### src/rtl/bit_iter_64b_pkg.sv
// Shared types and helpers for the bitmap-to-index iterator.
package bit_iter_pkg;

  localparam int BM_W  = 64;
  localparam int IDX_W = 6;

  typedef enum logic [0:0] {
    IDLE = 1'b0,
    BUSY = 1'b1
  } bit_iter_state_t;

  // One-hot word with only bit idx set; used to clear the bit just emitted.
  function automatic logic [BM_W-1:0] onehot64(input logic [IDX_W-1:0] idx);
    logic [BM_W-1:0] w;
    w = '0;
    w[idx] = 1'b1;
    return w;
  endfunction

endpackage

### src/rtl/bit_iter_64b_enc.sv
// enc_64b: highest-set-bit encoder for a 64-bit word, optionally registered.
// With REG_OUT=0 the index is purely combinational and clk/reset are unused.
module enc_64b
  import bit_iter_pkg::*;
#(
  parameter bit REG_OUT = 1'b0
) (
  input  logic             clk_i,
  input  logic             rst_n_i,
  input  logic [BM_W-1:0]  in_data_i,
  input  logic             in_valid_i,
  output logic [IDX_W-1:0] out_idx_o,
  output logic             out_valid_o
);

  logic [IDX_W-1:0] w_idx;

  // Priority encode; later (higher) set bits overwrite lower ones, zero word gives 0.
  always_comb begin
    w_idx = '0;
    for (int i = 0; i < BM_W; i++) begin
      if (in_data_i[i]) w_idx = IDX_W'(i);
    end
  end

  generate
    if (REG_OUT) begin : g_reg
      logic [IDX_W-1:0] r_idx;
      logic             r_valid;

      // Register the encoded index and its valid.
      always_ff @(posedge clk_i or negedge rst_n_i) begin
        if (!rst_n_i) begin
          r_idx   <= '0;
          r_valid <= 1'b0;
        end else begin
          r_idx   <= w_idx;
          r_valid <= in_valid_i;
        end
      end

      assign out_idx_o   = r_idx;
      assign out_valid_o = r_valid;
    end else begin : g_comb
      logic w_clk_rst_unused;
      assign w_clk_rst_unused = clk_i ^ rst_n_i;
      assign out_idx_o   = w_idx;
      assign out_valid_o = in_valid_i;
    end
  endgenerate

endmodule

### src/rtl/bit_iter_64b.sv
// bit_iter_64b: walks a 64-bit bitmap and emits the index of each set bit,
// highest first, one beat per cycle.
//
// Handshake: a transfer happens on a side only in a cycle where both valid
// and ready are high at the rising edge. out_valid_o comes from state only;
// in_ready_o also rises when the final beat of the current word is taken, so
// it depends combinationally on out_ready_i and must not be looped back.
module bit_iter_64b
  import bit_iter_pkg::*;
#(
  parameter bit DROP_ZERO = 1'b1
) (
  input  logic             clk_i,
  input  logic             rst_n_i,
  input  logic [BM_W-1:0]  in_data_i,
  input  logic             in_valid_i,
  output logic             in_ready_o,
  output logic [IDX_W-1:0] out_data_o,
  output logic             out_last_o,
  output logic             out_null_o,
  output logic             out_valid_o,
  input  logic             out_ready_i,
  output bit_iter_state_t  dbg_state_o
);

  bit_iter_state_t  r_state;
  logic [BM_W-1:0]  r_mask;
  logic             r_null;

  logic [IDX_W-1:0] w_idx;
  logic             w_enc_valid_unused;
  logic [BM_W-1:0]  w_rest;
  logic             w_last;
  logic             w_busy;
  logic             w_out_fire;
  logic             w_in_fire;
  logic             w_word_zero;

  enc_64b #(
    .REG_OUT (1'b0)
  ) u_enc (
    .clk_i       (clk_i),
    .rst_n_i     (rst_n_i),
    .in_data_i   (r_mask),
    .in_valid_i  (1'b1),
    .out_idx_o   (w_idx),
    .out_valid_o (w_enc_valid_unused)
  );

  assign w_busy      = (r_state == BUSY);
  assign w_rest      = r_mask & ~onehot64(w_idx);
  assign w_last      = (w_rest == '0) | r_null;
  assign w_out_fire  = w_busy & out_ready_i;
  assign w_in_fire   = in_valid_i & in_ready_o;
  assign w_word_zero = (in_data_i == '0);

  assign out_valid_o = w_busy;
  assign out_data_o  = r_null ? '0 : w_idx;
  assign out_last_o  = w_busy & w_last;
  assign out_null_o  = r_null;
  assign in_ready_o  = ~w_busy | (w_out_fire & w_last);
  assign dbg_state_o = r_state;

  // Word load / bit-clear FSM; a finishing word can be replaced in the same cycle.
  always_ff @(posedge clk_i or negedge rst_n_i) begin
    if (!rst_n_i) begin
      r_state <= IDLE;
      r_mask  <= '0;
      r_null  <= 1'b0;
    end else begin
      case (r_state)
        IDLE: begin
          if (w_in_fire) begin
            if (!w_word_zero) begin
              r_mask  <= in_data_i;
              r_state <= BUSY;
            end else if (!DROP_ZERO) begin
              r_null  <= 1'b1;
              r_state <= BUSY;
            end
          end
        end
        BUSY: begin
          if (w_out_fire) begin
            if (!w_last) begin
              r_mask <= w_rest;
            end else begin
              r_mask  <= '0;
              r_null  <= 1'b0;
              r_state <= IDLE;
              if (w_in_fire) begin
                if (!w_word_zero) begin
                  r_mask  <= in_data_i;
                  r_state <= BUSY;
                end else if (!DROP_ZERO) begin
                  r_null  <= 1'b1;
                  r_state <= BUSY;
                end
              end
            end
          end
        end
        default: r_state <= IDLE;
      endcase
    end
  end

endmodule

### config.mk
export PLATFORM = ihp-sg13g2
export DESIGN_NAME = bit_iter_64b
export DESIGN_NICKNAME = d
export VERILOG_FILES = /design/src/rtl/bit_iter_64b_pkg.sv /design/src/rtl/bit_iter_64b_enc.sv /design/src/rtl/bit_iter_64b.sv
export SDC_FILE = /design/constraint.sdc
export NUM_CORES = 1
export LEC_CHECK = 0
export BUFFER_PORTS_ARGS = -buffer_cell sg13g2_buf_2
export CAP_MARGIN = 20
export CORE_MARGIN = 20
export CORE_UTILIZATION = 61
export DETAILED_ROUTE_END_ITERATION = 6
export PLACE_DENSITY = 0.83
export SLEW_MARGIN = 20
export SYNTH_ARGS = -nofsm -noshare
export SYNTH_HDL_FRONTEND = slang
export SYNTH_SLANG_ARGS = --single-unit
### constraint.sdc
create_clock -name clk_i -period 3.7 [get_ports clk_i]
set_input_delay 0.74 -clock clk_i [delete_from_list [all_inputs] [get_ports clk_i]]
set_output_delay 0.74 -clock clk_i [all_outputs]
set_load 0.005 [all_outputs]
# After elaboration in Yosys (flattened, before gate mapping)
# Index checks and enable logic that the tools add are counted.
[op_classes] n_lt_le_gt_ge=2 n_eq_ne=3 muxes=77 n_bitwise=8 reduce_logical=4
[op_table] operator="$mux W64" n=6
[op_table] operator="$mux W6" n=32
[op_table] operator="$logic_not A64 Y1" n=2
[op_table] operator="$pmux W64 S2" n=1
[op_table] operator="$mux W5" n=16
[op_table] operator="$and A64 B64 Y64" n=1
[op_table] operator="$not A64 Y64" n=1
[op_table] operator="$mux W4" n=8
[op_table] operator="$mux W3" n=4
[op_table] operator="$lt A6 B7 Y1 const B" n=1
[op_table] operator="$demux W1 S6" n=1
[op_table] operator="$ge A6 B1 Y1 const B" n=1
[op_table] operator="$mux W1" n=6
[op_table] operator="$and A1 B1 Y1" n=4
[op_table] operator="$mux W2" n=2
[op_table] operator="$ne A2 B2 Y1 const B" n=2
[op_table] operator="$reduce_and A3 Y1" n=1
[op_table] operator="$ne A2 B1 Y1 const B" n=1
[op_table] operator="$pmux W1 S2" n=1
[op_table] operator="$logic_and A1 B1 Y1" n=1
[op_table] operator="$not A1 Y1" n=1
[op_table] operator="$or A1 B1 Y1" n=1
[word_totals] reg_bits=65 out_inout_bits=11 elab_cells=96

# Logic depth before layout (Yosys ltp)
# Gate-level depths: netlist of run 1.
[logic_depth] depth_word=77 ltp_mapped=18

# By module
# Synthesis of run 1 repeated with hierarchy kept, for this count alone.
[hier_totals] cells_unflattened=740 hier_area_um2=9653.4
[modules_own_cells] mod="bit_iter_64b" instances=1 cells_each=588 area_per_inst_um2=8241.8 seq_area_each_um2=3184.3
[modules_own_cells] mod="enc_64b" instances=1 cells_each=152 area_per_inst_um2=1411.6 seq_area_each_um2=0.0

# Least setup slack after synthesis of run 1
# Ideal clock, no wire load.
[synth_path] kind="register -> output" startpoint="register r_mask[59]" endpoint="output port in_ready_o" t_arrival_ps=2132 setup_slack_ps=828 path_stages_with_launch=17 cell_sequence="dfrbpq_1 buf_4 or4_1 o21ai_1 nor2_1 a221oi_1 buf_4 nand2b_1 buf_4 nor4_2 buf_2 nand3b_1 a221oi_1 nand4_1 nor3_1 and4_1 nand2b_1"
[synth_between] elab_chain_len=14 elab_cells_between_ends=15
[synth_lines] item="from (decl)" line_no="bit_iter_64b.sv:27" rtl="logic [BM_W-1:0] r_mask;"
[synth_lines] item="from (signal assigned)" line_no="bit_iter_64b.sv:75" rtl="r_mask <= in_data_i;"
[synth_lines] item="from (signal assigned)" line_no="bit_iter_64b.sv:86" rtl="r_mask <= w_rest;"
[synth_lines] item="from (signal assigned)" line_no="bit_iter_64b.sv:93" rtl="r_mask <= in_data_i;"
[synth_lines] item="$mux W6 (*) (5 in a row)" line_no="bit_iter_64b_enc.sv:22" rtl="if (in_data_i[i]) w_idx = IDX_W'(i);"
[synth_lines] item="net out_data_o[2]" line_no="bit_iter_64b.sv:18" rtl="output logic [IDX_W-1:0] out_data_o,"
[synth_lines] item="$lt A6 B7 Y1 (not written as such) or $ge A6 B1 Y1 (tied branches)" line_no="bit_iter_64b_pkg.sv:16" rtl="w[idx] = 1'b1;"
[synth_lines] item="$logic_and A1 B1 Y1 (not written as such)" line_no="bit_iter_64b_pkg.sv:16"
[synth_lines] item="$mux W1 (not written as such)" line_no="bit_iter_64b_pkg.sv:16"
[synth_lines] item="$demux W1 S6 (*)" line_no="bit_iter_64b_pkg.sv:16"
[synth_lines] item="$not A64 Y64 (*)" line_no="bit_iter_64b.sv:51" rtl="assign w_rest = r_mask & ~onehot64(w_idx);"
[synth_lines] item="$and A64 B64 Y64 (*)" line_no="bit_iter_64b.sv:51"
[synth_lines] item="$logic_not A64 Y1 (*)" line_no="bit_iter_64b.sv:52" rtl="assign w_last = (w_rest == '0) | r_null;"
[synth_lines] item="$and A1 B1 Y1 (*)" line_no="bit_iter_64b.sv:61" rtl="assign in_ready_o = ~w_busy | (w_out_fire & w_last);"
[synth_lines] item="$or A1 B1 Y1 (*)" line_no="bit_iter_64b.sv:61"
[synth_lines] item="to (decl)" line_no="bit_iter_64b.sv:17" rtl="output logic in_ready_o,"
# Mark *: on every way through the listed nets, which the timed path passes. The rest lies on a longest branch.

# Final worst setup path of run 1
[layout_path] startpoint="register r_mask[50]" endpoint="register r_mask[21]"
[layout_between] elab_chain_len=28 elab_cells_between_ends=31
[layout_lines] item="$mux W6 (14 in a row)" line_no="bit_iter_64b_enc.sv:22"
[layout_lines] item="$lt A6 B7 Y1 (not written as such) or $ge A6 B1 Y1 (tied branches)" line_no="bit_iter_64b_pkg.sv:16"
[layout_lines] item="$logic_and A1 B1 Y1 (not written as such)" line_no="bit_iter_64b_pkg.sv:16"
[layout_lines] item="$mux W1 (not written as such)" line_no="bit_iter_64b_pkg.sv:16"
[layout_lines] item="$demux W1 S6" line_no="bit_iter_64b_pkg.sv:16"
[layout_lines] item="$not A64 Y64" line_no="bit_iter_64b.sv:51"
[layout_lines] item="$and A64 B64 Y64 (*)" line_no="bit_iter_64b.sv:51"
[layout_lines] item="$logic_not A64 Y1" line_no="bit_iter_64b.sv:52"
[layout_lines] item="$and A1 B1 Y1" line_no="bit_iter_64b.sv:61"
[layout_lines] item="$or A1 B1 Y1" line_no="bit_iter_64b.sv:61"
[layout_lines] item="$and A1 B1 Y1" line_no="bit_iter_64b.sv:54" rtl="assign w_in_fire = in_valid_i & in_ready_o;"
[layout_lines] item="$mux W64" line_no="bit_iter_64b.sv:91" rtl="if (w_in_fire) begin"
[layout_lines] item="$mux W64" line_no="bit_iter_64b.sv:85" rtl="if (!w_last) begin"
[layout_lines] item="$mux W64" line_no="bit_iter_64b.sv:84" rtl="if (w_out_fire) begin"
[layout_lines] item="$pmux W64 S2" line_no="bit_iter_64b.sv:71" rtl="case (r_state)"
# Every way passes the cells marked *; elsewhere a longest branch is shown, timed or not. The select of a mux whose other input is x is not followed.
# A chain may end at the register's enable or synchronous reset.

==> results.toml, run 1 <==
[synth]
muxShareOfSynthArea_pct = 0.328
synth_compound_area_share_pct = 21.6
yosys.area_share.simple_pct = 37.6
synth.avg_cell_area_um2 = 12.2
synth_seq_cells = 65
syn-num-nets = 971
yosysSeqAreaShare_pct = 28.8
yosysWarnings = 1
synth_comb_area_leader = "simple AND/OR/NAND/NOR gates"
synthesis.area_um2 = 11000
ys_types = 32
synthXorXnorAreaFrac_pct = 0
syn_inst = 903

[grt]
antenna_found_initial = 0
grt_max_degree = 17
grt_pass1_wl_mm = 50.0
first_global_vias = 7216
globalRouteTotalUtil_pct = 14.4
gr-total-overflow = 0

[min_path]
worstHoldEndpoint = "r_mask[17]$_DFFE_PN0P_"
holdPathStages = 2
min_path_type = "reg -> reg"
min_from = "r_mask[17]$_DFFE_PN0P_"

[setup_path]
rrSetupSlack_ps = -130
crit_path_max_fanout = 6
r2r_cells = 39
path_class = "reg -> reg"
r2r-end = "r_mask[21]$_DFFE_PN0P_"
critPathMostFrequentCell = "buf_1"
end_kind = "register"
crit_start = "r_mask[50]$_DFFE_PN0P_"
cpPeakStageDelay_ps = 230
worstPathArrival_ps = 4050
required_ps = 3920
crit_path_start_kind = "register"
rr_startpoint = "r_mask[50]$_DFFE_PN0P_"
cpMaxStageDelayCell = "nor4_2"

[cts]
cts_root_buffer = "buf_4"
clkSinkCount = 65
cts_hold_buffers = 0
ctsHtreeMaxLevel = 4
numCtsBuffers = 17
cts_tree = "built"
clkTransAtPathRegs_ps = 30
cts_buffer_depth = 2
insertion_delay_ps = 340

[run_status]
status = "finished with violations"
failed_checks = "fanout limit, setup timing"

[timing]
max_freq_mhz = 261
slew_headroom_pct = 74.8
fin_crit_ps = 3830
setup_ws_ps = -129
drv_slew = 0
hold_viol = 0
worst_slew_pin_slew_ps = 631
drv_fanout = 1
period_share_pct = 103
fin_worst_skew_ps = 5.31
finalSetupTns_ps = -281
setup_viol = 3

[route]
antenna_left = 0
wl_per_cell_um = 34.0
drt-pass1-iter-count = 5
first_iter_violations = 1267
wl_mm = 36.3
drc_errors = 0
vias_per_cell = 7.85
vias = 8379

[finish]
antenna_cells = 0
nets = 1123
final_cells = 1068
final_common_cell = "buf_1"
post-route-util_pct = 72.5
fin_area_um2 = 12500
final_cell_mix = "buf_1, o21ai_1, nand2_1"
syn2layout_area_growth_pct = 13.3
drive_gt1_share_pct = 15.5

[power]
ir_worst_vdd_v = 0.00288
p_switching_mw = 0.598
p_comb_share_pct = 25.2
seq_power_share_pct = 46.8
cellPowerDensity_nw_per_um2 = 164
finalPower_mw = 2.05
clkPwrFrac_pct = 28.0
p_leak_nw = 361
switching_share_pct = 29.2
power.internal_mw = 1.45

[die]
initial_core_util_pct = 64.0
taps = 0
die_h_um = 175
ios = 79
fp-row-count = 34
core_um2 = 17300
die_area_um2 = 30500
die_x_um = 175

[job]
cap_viol_max_count = 0

[placement]
gp_congestion = 0.631
dpl-instance-area_um2 = 11300
port-buffer-count = 77
dp_cells = 956
dp_hpwl_mm = 26.7
## worst max-delay path: cells and delay by family, from the launching register on
family / cells / cell delay, ps
compound gates: 4 / 320
buf+inv: 31 / 2510
simple gates: 4 / 660
flops: 1 / 220
## power by group through the flow
stage	Sequential, mW	Clock, mW	Combinational (mW)
after floorplan	0.938	0	0.245
after global placement	0.959	0	0.343
after detailed placement	0.961	0	0.353
after CTS	0.952	0.575	0.375
after global routing	0.958	0.609	0.532
final	0.958	0.575	0.517
## worst max path at each step
stage,to
5_1_grt,r_mask[21]$_DFFE_PN0P_
3_3_place_gp,in_ready_o
4_1_cts,in_ready_o
2_1_floorplan,in_ready_o
3_5_place_dp,in_ready_o
6_report,r_mask[21]$_DFFE_PN0P_
## stage by stage
step                      setup slack, ps  hold WS (ps)
after CTS                            23.5           327
after detailed placement             17.9           313
after global placement               69.6           303
after floorplan                       828           279
final                                -129           332
after global routing                 -219           362
## kinds of logic after synthesis
kind of cell    after synthesis
simple gates                440
buf+inv                     148
mux                           2
other cells                   1
flops                        65
compound gates              247
## cells in the mapped netlist (all sizes together)
cell / number / area, um^2
nand2: 100 / 726
nand3b: 5 / 63.5
a22oi: 16 / 174
a21oi: 82 / 749
a21o: 14 / 178
nand3: 57 / 517
buf: 105 / 1040
dfrbpq: 65 / 3180
and3: 6 / 76.2
or4: 8 / 116
or2: 17 / 154
or3: 2 / 25.4
o21ai: 123 / 1120
and4: 6 / 87.1
and2: 13 / 118
nor2b: 20 / 181
inv: 43 / 234
nand4: 28 / 305
a221oi: 12 / 174
tielo: 1 / 7.26
nor3: 31 / 296
nand2b: 19 / 172
mux2: 2 / 36.3
nor4: 51 / 751
nor2: 77 / 570
## per-layer routing
layer | wire (um) | track usage (%) | vias to the layer above | part of all wire, %
Metal1 | - | - | 3540 | -
Metal2 | 13500 | 33.6 | 3650 | 37
Metal3 | 14800 | 23.0 | 1015 | 41
Metal4 | 6760 | 2.15 | 174 | 19
Metal5 | 1240 | 0.401 | - | 3.4
## flip-flops by register name, indices dropped and copies added (netlist names)
name,flops
dbg_state_o,1
r_mask,64
## timing repair
item / CTS / global route
pin swaps: 6 / 33
setup buffers: 13 / 67
hold endpoints to repair: 0 / 0
endpoints found under the setup margin: 2 / 2
gates resized for setup: 3 / 41
## layout make-up
cell class / instances / area, um^2
clock buffers: 17 / 392
clock inverters: 15 / 81.6
fillers: 845 / 4750
inverters: 43 / 234
multi-input cells: 689 / 6660
flip-flops and latches: 65 / 3220
tie cells: 1 / 7.26
repair buffers: 238 / 1920
Note: power is estimated with default switching activity, not from simulation.
==> run 2: changes to the inputs <==
--- a/config.mk
+++ b/config.mk
@@ -5,12 +5,14 @@
 export SDC_FILE = /design/constraint.sdc
 export NUM_CORES = 1
 export LEC_CHECK = 0
+export ABC_CLOCK_PERIOD_IN_PS = 3700
 export BUFFER_PORTS_ARGS = -buffer_cell sg13g2_buf_2
 export CAP_MARGIN = 20
 export CORE_MARGIN = 20
 export CORE_UTILIZATION = 61
 export DETAILED_ROUTE_END_ITERATION = 6
 export PLACE_DENSITY = 0.83
+export REMOVE_ABC_BUFFERS = 1
 export SLEW_MARGIN = 20
 export SYNTH_ARGS = -nofsm -noshare
 export SYNTH_HDL_FRONTEND = slang
==> results.toml, run 2 (same netlist as run 1, synthesis figures left out) <==
[min_path]
min_path_type = "reg -> reg"
worstHoldEndpoint = "r_mask[3]$_DFFE_PN0P_"
min_from = "r_mask[3]$_DFFE_PN0P_"
holdPathStages = 2

[cts]
insertion_delay_ps = 350
cts_hold_buffers = 0
cts_tree = "built"
ctsHtreeMaxLevel = 4
cts_root_buffer = "buf_4"
numCtsBuffers = 17
clkSinkCount = 65
cts_buffer_depth = 2
clkTransAtPathRegs_ps = 30

[finish]
nets = 1081
largest_register_ffs = 64
syn2layout_area_growth_pct = 10.1
post-route-util_pct = 70.4
drive_gt1_share_pct = 13.7
nFillCells = 886
regMostFlops = "r_mask"
antenna_cells = 0
final_common_cell = "o21ai_1"
final_cell_mix = "o21ai_1, buf_1, nand2_1"

[timing]
max_freq_mhz = 264
hold_viol = 0
fin_crit_ps = 3790
period_share_pct = 102
drv_fanout = 1
fin_worst_skew_ps = 14.9
setup_ws_ps = -88.7
grt_setup_unrepaired = "true"
setup_viol = 2
worst_slew_pin_slew_ps = 519
finalSetupTns_ps = -96.7
slew_headroom_pct = 79.3
drv_slew = 0

[placement]
gp_congestion = 0.637
port-buffer-count = 77
dp_hpwl_mm = 26.0

[power]
cellPowerDensity_nw_per_um2 = 161
p_leak_nw = 377
ir_worst_vdd_v = 0.00347

[setup_path]
rr_startpoint = "r_mask[10]$_DFFE_PN0P_"
crit_path_max_fanout = 6
rrSetupSlack_ps = 160
r2r_cells = 17
path_class = "reg -> out"
r2r-end = "r_mask[22]$_DFFE_PN0P_"
worstPathArrival_ps = 3050
required_ps = 2960
end_kind = "output pin"
crit_path_start_kind = "register"

[grt]
globalRouteTotalUtil_pct = 14.2
grt_max_degree = 17
gr-total-overflow = 0
first_global_vias = 7159
antenna_found_initial = 0
grt_pass1_wl_mm = 49.3

[route]
route.metal4.wl_mm = 5.05
drt-metal2-wl_mm = 13.7
drt-pass1-iter-count = 6
vias_per_cell = 7.71
drc_errors = 0
wl_per_cell_um = 33.1
vias = 7909
metal3WireLength_mm = 14.2
wl_mm = 34.0
first_iter_violations = 1065
antenna_left = 0

[die]
ios = 79
die_x_um = 175
die_area_um2 = 30500
core_um2 = 17300
die_h_um = 175
initial_core_util_pct = 64.0
taps = 0
fp-row-count = 34

[run_status]
failed_checks = "fanout limit, setup timing"
status = "finished with violations"

[job]
cap_viol_max_count = 0
## run 2: worst max-delay path, cell delays in order (launching register included)
cell,delay (ps)
dfrbpq_1,230
nor4_2,170
nor2b_1,190
o21ai_1,140
a221oi_1,330
nand2b_1,180
buf_8,120
nor4_2,260
nand3b_1,170
a221oi_1,170
nand4_1,220
nor3_2,180
and4_1,200
nand2b_1,70
buf_2,80
## run 2: cell type report
cell class	count	area, um^2	area share [%]
multi-input combinational	689	6640	54.6
sequential	65	3190	26.2
timing repair buffer	196	1620	13.3
clock buffer	17	392	3.22
inverter	43	234	1.92
clock inverter	15	81.6	0.671
tie	1	7.26	0.0597
## run 2: how the worst max path moves through the flow
stage,startpoint,slack [ps],to
final,r_mask[10]$_DFFE_PN0P_,-90,in_ready_o
after floorplan,r_mask[59]$_DFFE_PN0P_,-200,r_mask[0]$_DFFE_PN0P_
after global routing,r_mask[60]$_DFFE_PN0P_,-110,in_ready_o
after CTS,r_mask[30]$_DFFE_PN0P_,20,in_ready_o
after global placement,r_mask[10]$_DFFE_PN0P_,120,r_mask[4]$_DFFE_PN0P_
after detailed placement,r_mask[10]$_DFFE_PN0P_,150,in_ready_o
## run 2: through the flow
| stage | power [mW] | hold WS [ps] | std cells | setup WS (ps) | area [um^2] |
|---|---|---|---|---|---|
| 6_report | 1.96 | 348 | 1026 | -88.7 | 12200 |
| 3_5_place_dp | 1.31 | 331 | 950 | 149 | 11300 |
| 2_1_floorplan | 1.13 | 279 | 798 | -202 | 10000 |
| 3_3_place_gp | 1.30 | 323 | 950 | 123 | 11300 |
| 4_1_cts | 1.89 | 340 | 989 | 19.0 | 11800 |
| 5_1_grt | 2.02 | 360 | 1026 | -107 | 12200 |
## run 2: repair_timing
item / in CTS / in global routing
pin swaps: 4 / 25
endpoints found under the setup margin: 2 / 2
setup buffers: 7 / 37
gates resized for setup: 2 / 15
## run 2: metal layers
| layer | vias to the layer above | part of all wire [%] | global-route usage [%] |
|---|---|---|---|
| Metal4 | 119 | 15 | 2.11 |
| Metal2 | 3530 | 40 | 33.3 |
| Metal3 | 811 | 42 | 22.4 |
| Metal1 | 3449 | - | - |
| Metal5 | - | 2.8 | 0.550 |
## run 2: power by group
| group | internal [mW] | switching, mW | total, mW |
|---|---|---|---|
| Combinational | 0.159 | 0.284 | 0.444 |
| Sequential | 0.923 | 0.0297 | 0.952 |
| Clock | 0.338 | 0.229 | 0.567 |
| Total | 1.42 | 0.543 | 1.96 |
==> run 3: changes to the inputs <==
--- a/config.mk
+++ b/config.mk
@@ -8,10 +8,11 @@
 export ABC_CLOCK_PERIOD_IN_PS = 3700
 export BUFFER_PORTS_ARGS = -buffer_cell sg13g2_buf_2
 export CAP_MARGIN = 20
+export CORE_ASPECT_RATIO = 1.5
 export CORE_MARGIN = 20
 export CORE_UTILIZATION = 61
 export DETAILED_ROUTE_END_ITERATION = 6
-export PLACE_DENSITY = 0.83
+export PLACE_DENSITY = 0.9
 export REMOVE_ABC_BUFFERS = 1
 export SLEW_MARGIN = 20
 export SYNTH_ARGS = -nofsm -noshare
==> results.toml, run 3 (same netlist as run 1, synthesis figures left out) <==
[timing]
period_share_pct = 108
drv_slew = 0
fin_crit_ps = 4010
setup_ws_ps = -307
setup_viol = 6
max_freq_mhz = 250
holdWs_ps = 342
drv_fanout = 1
slew_headroom_pct = 77.6
worst_slew_pin_slew_ps = 561
hold_viol = 0
fin_worst_skew_ps = 22.9

[route]
drt-pass1-iter-count = 7
wl_per_cell_um = 34.4
drt-metal2-wl_mm = 13.8
wl_mm = 35.8
antenna_left = 0
route.metal4.wl_mm = 8.47
metal3WireLength_mm = 12.7
vias = 8222
first_iter_violations = 1165
vias_per_cell = 7.91
drc_errors = 2

[finish]
final_common_cell = "o21ai_1"
drive_gt1_share_pct = 13.6
nFillCells = 831
post-route-util_pct = 72.5
antenna_cells = 0
fin_area_um2 = 12600
final_cell_mix = "o21ai_1, buf_1, nand2_1"
syn2layout_area_growth_pct = 14.0
largest_register_ffs = 64
nets = 1094
regMostFlops = "r_mask"

[grt]
antenna_found_initial = 0
gr-total-overflow = 0
first_global_vias = 6900
grt_max_degree = 17
globalRouteTotalUtil_pct = 14.5
grt_pass1_wl_mm = 48.6

[run_status]
status = "finished with violations"
failed_checks = "DRC, fanout limit, setup timing"

[die]
die_h_um = 205
initial_core_util_pct = 63.6
die_area_um2 = 30700
fp-row-count = 42
die_x_um = 150
taps = 0
ios = 79
core_um2 = 17400

[power]
cellPowerDensity_nw_per_um2 = 191
p_leak_nw = 378
finalPower_mw = 2.40
ir_worst_vdd_v = 0.00312

[setup_path]
critPathMostFrequentCell = "nor4_2"
crit_chain = "nor4_2 -> nand2_1 -> o21ai_1 -> a221oi_1 -> or2_2 -> nor4_2 -> buf_8 -> a21oi_1 -> nor4_1 -> nand4_1 -> nor3_2 -> buf_1 -> and4_1 -> buf_2"
worstPathArrival_ps = 3270
required_ps = 2960
crit_path_max_fanout = 7
rrSetupSlack_ps = -150
crit_path_start_kind = "register"
cpMaxStageDelayCell = "nor4_1"
cpPeakStageDelay_ps = 310
path_class = "reg -> out"
end_kind = "output pin"
r2r_cells = 33

[cts]
clkSinkCount = 65
insertion_delay_ps = 320
clkTransAtPathRegs_ps = 30
cts_tree = "built"
numCtsBuffers = 17
ctsHtreeMaxLevel = 4
cts_buffer_depth = 2
cts_root_buffer = "buf_8"
cts_hold_buffers = 0

[job]
cap_viol_max_count = 0

[placement]
dp_hpwl_mm = 25.9
gp_congestion = 0.688
port-buffer-count = 77
dpl-instance-area_um2 = 11300

[min_path]
holdPathStages = 2
min_path_type = "reg -> reg"
-- run 3: changes by cell type in the layout (fill, tap and decap cells not counted) --
cell,previous run,this run
nand2_2,0,1
dfrbpq_1,61,62
buf_8,17,2
buf_16,0,16
nand2_1,100,99
buf_2,82,86
buf_1,109,121
buf_4,5,1
a21oi_1,80,81
dfrbpq_2,4,3
a21oi_2,2,1
-- run 3: path summary, 6_finish.rpt --
kind / start / to
worst max-delay path: r_mask[23]$_DFFE_PN0P_ / out_last_o
worst min-delay path: r_mask[3]$_DFFE_PN0P_ / r_mask[3]$_DFFE_PN0P_
worst max register to register: r_mask[57]$_DFFE_PN0P_ / r_mask[22]$_DFFE_PN0P_
worst min register to register: r_mask[3]$_DFFE_PN0P_ / r_mask[3]$_DFFE_PN0P_
max in group asynchronous: rst_n_i / r_mask[35]$_DFFE_PN0P_
min in group asynchronous: rst_n_i / dbg_state_o$_DFF_PN0_
-- run 3: final cells by class --
cell class	count	area (um^2)	area share (%)
clock buffer	17	749	5.95
timing repair buffer	209	1700	13.5
inverter	43	234	1.86
sequential	65	3190	25.3
multi-input combinational	689	6640	52.7
clock inverter	15	81.6	0.648
tie	1	7.26	0.0576
-- run 3: worst max-delay path, delay by kind of cell (launching register included) --
family / cells / cell delay [ps]
AND/OR/NAND/NOR: 8 / 1770
AO/OA/AOI/OAI: 3 / 530
buffers and inverters: 3 / 390
flip-flops: 1 / 240
-- run 3: stage by stage --
step / setup WS (ps) / cells / TNS [ps]
floorplan: -202 / 798 / -8240
global placement: 252 / 955 / 0
detailed placement: 229 / 955 / 0
CTS: 3.56 / 990 / 0
global route: -315 / 1039 / -1080
finish: -307 / 1039 / -1080
-- run 3: power by group --
part           internal (mW)  switching, mW  total (mW)
sequential             0.923         0.0312       0.954
combinational          0.182          0.330       0.512
clock                  0.660          0.273       0.934
-- run 3: repair_timing --
item / CTS / global route
setup buffers: 3 / 49
cloned: 0 / 0
gates resized for setup: 1 / 16
pin swaps: 2 / 25
endpoints found under the setup margin: 2 / 2
endpoints found under the hold margin: 0 / 0
-- run 3: per-layer routing --
metal	GRT usage [%]	part of all wire, %	vias to the layer above
Metal1	-	-	3488
Metal2	36.5	38	3571
Metal3	19.2	36	1009
Metal4	4.34	24	154
Metal5	0.190	2.3	-
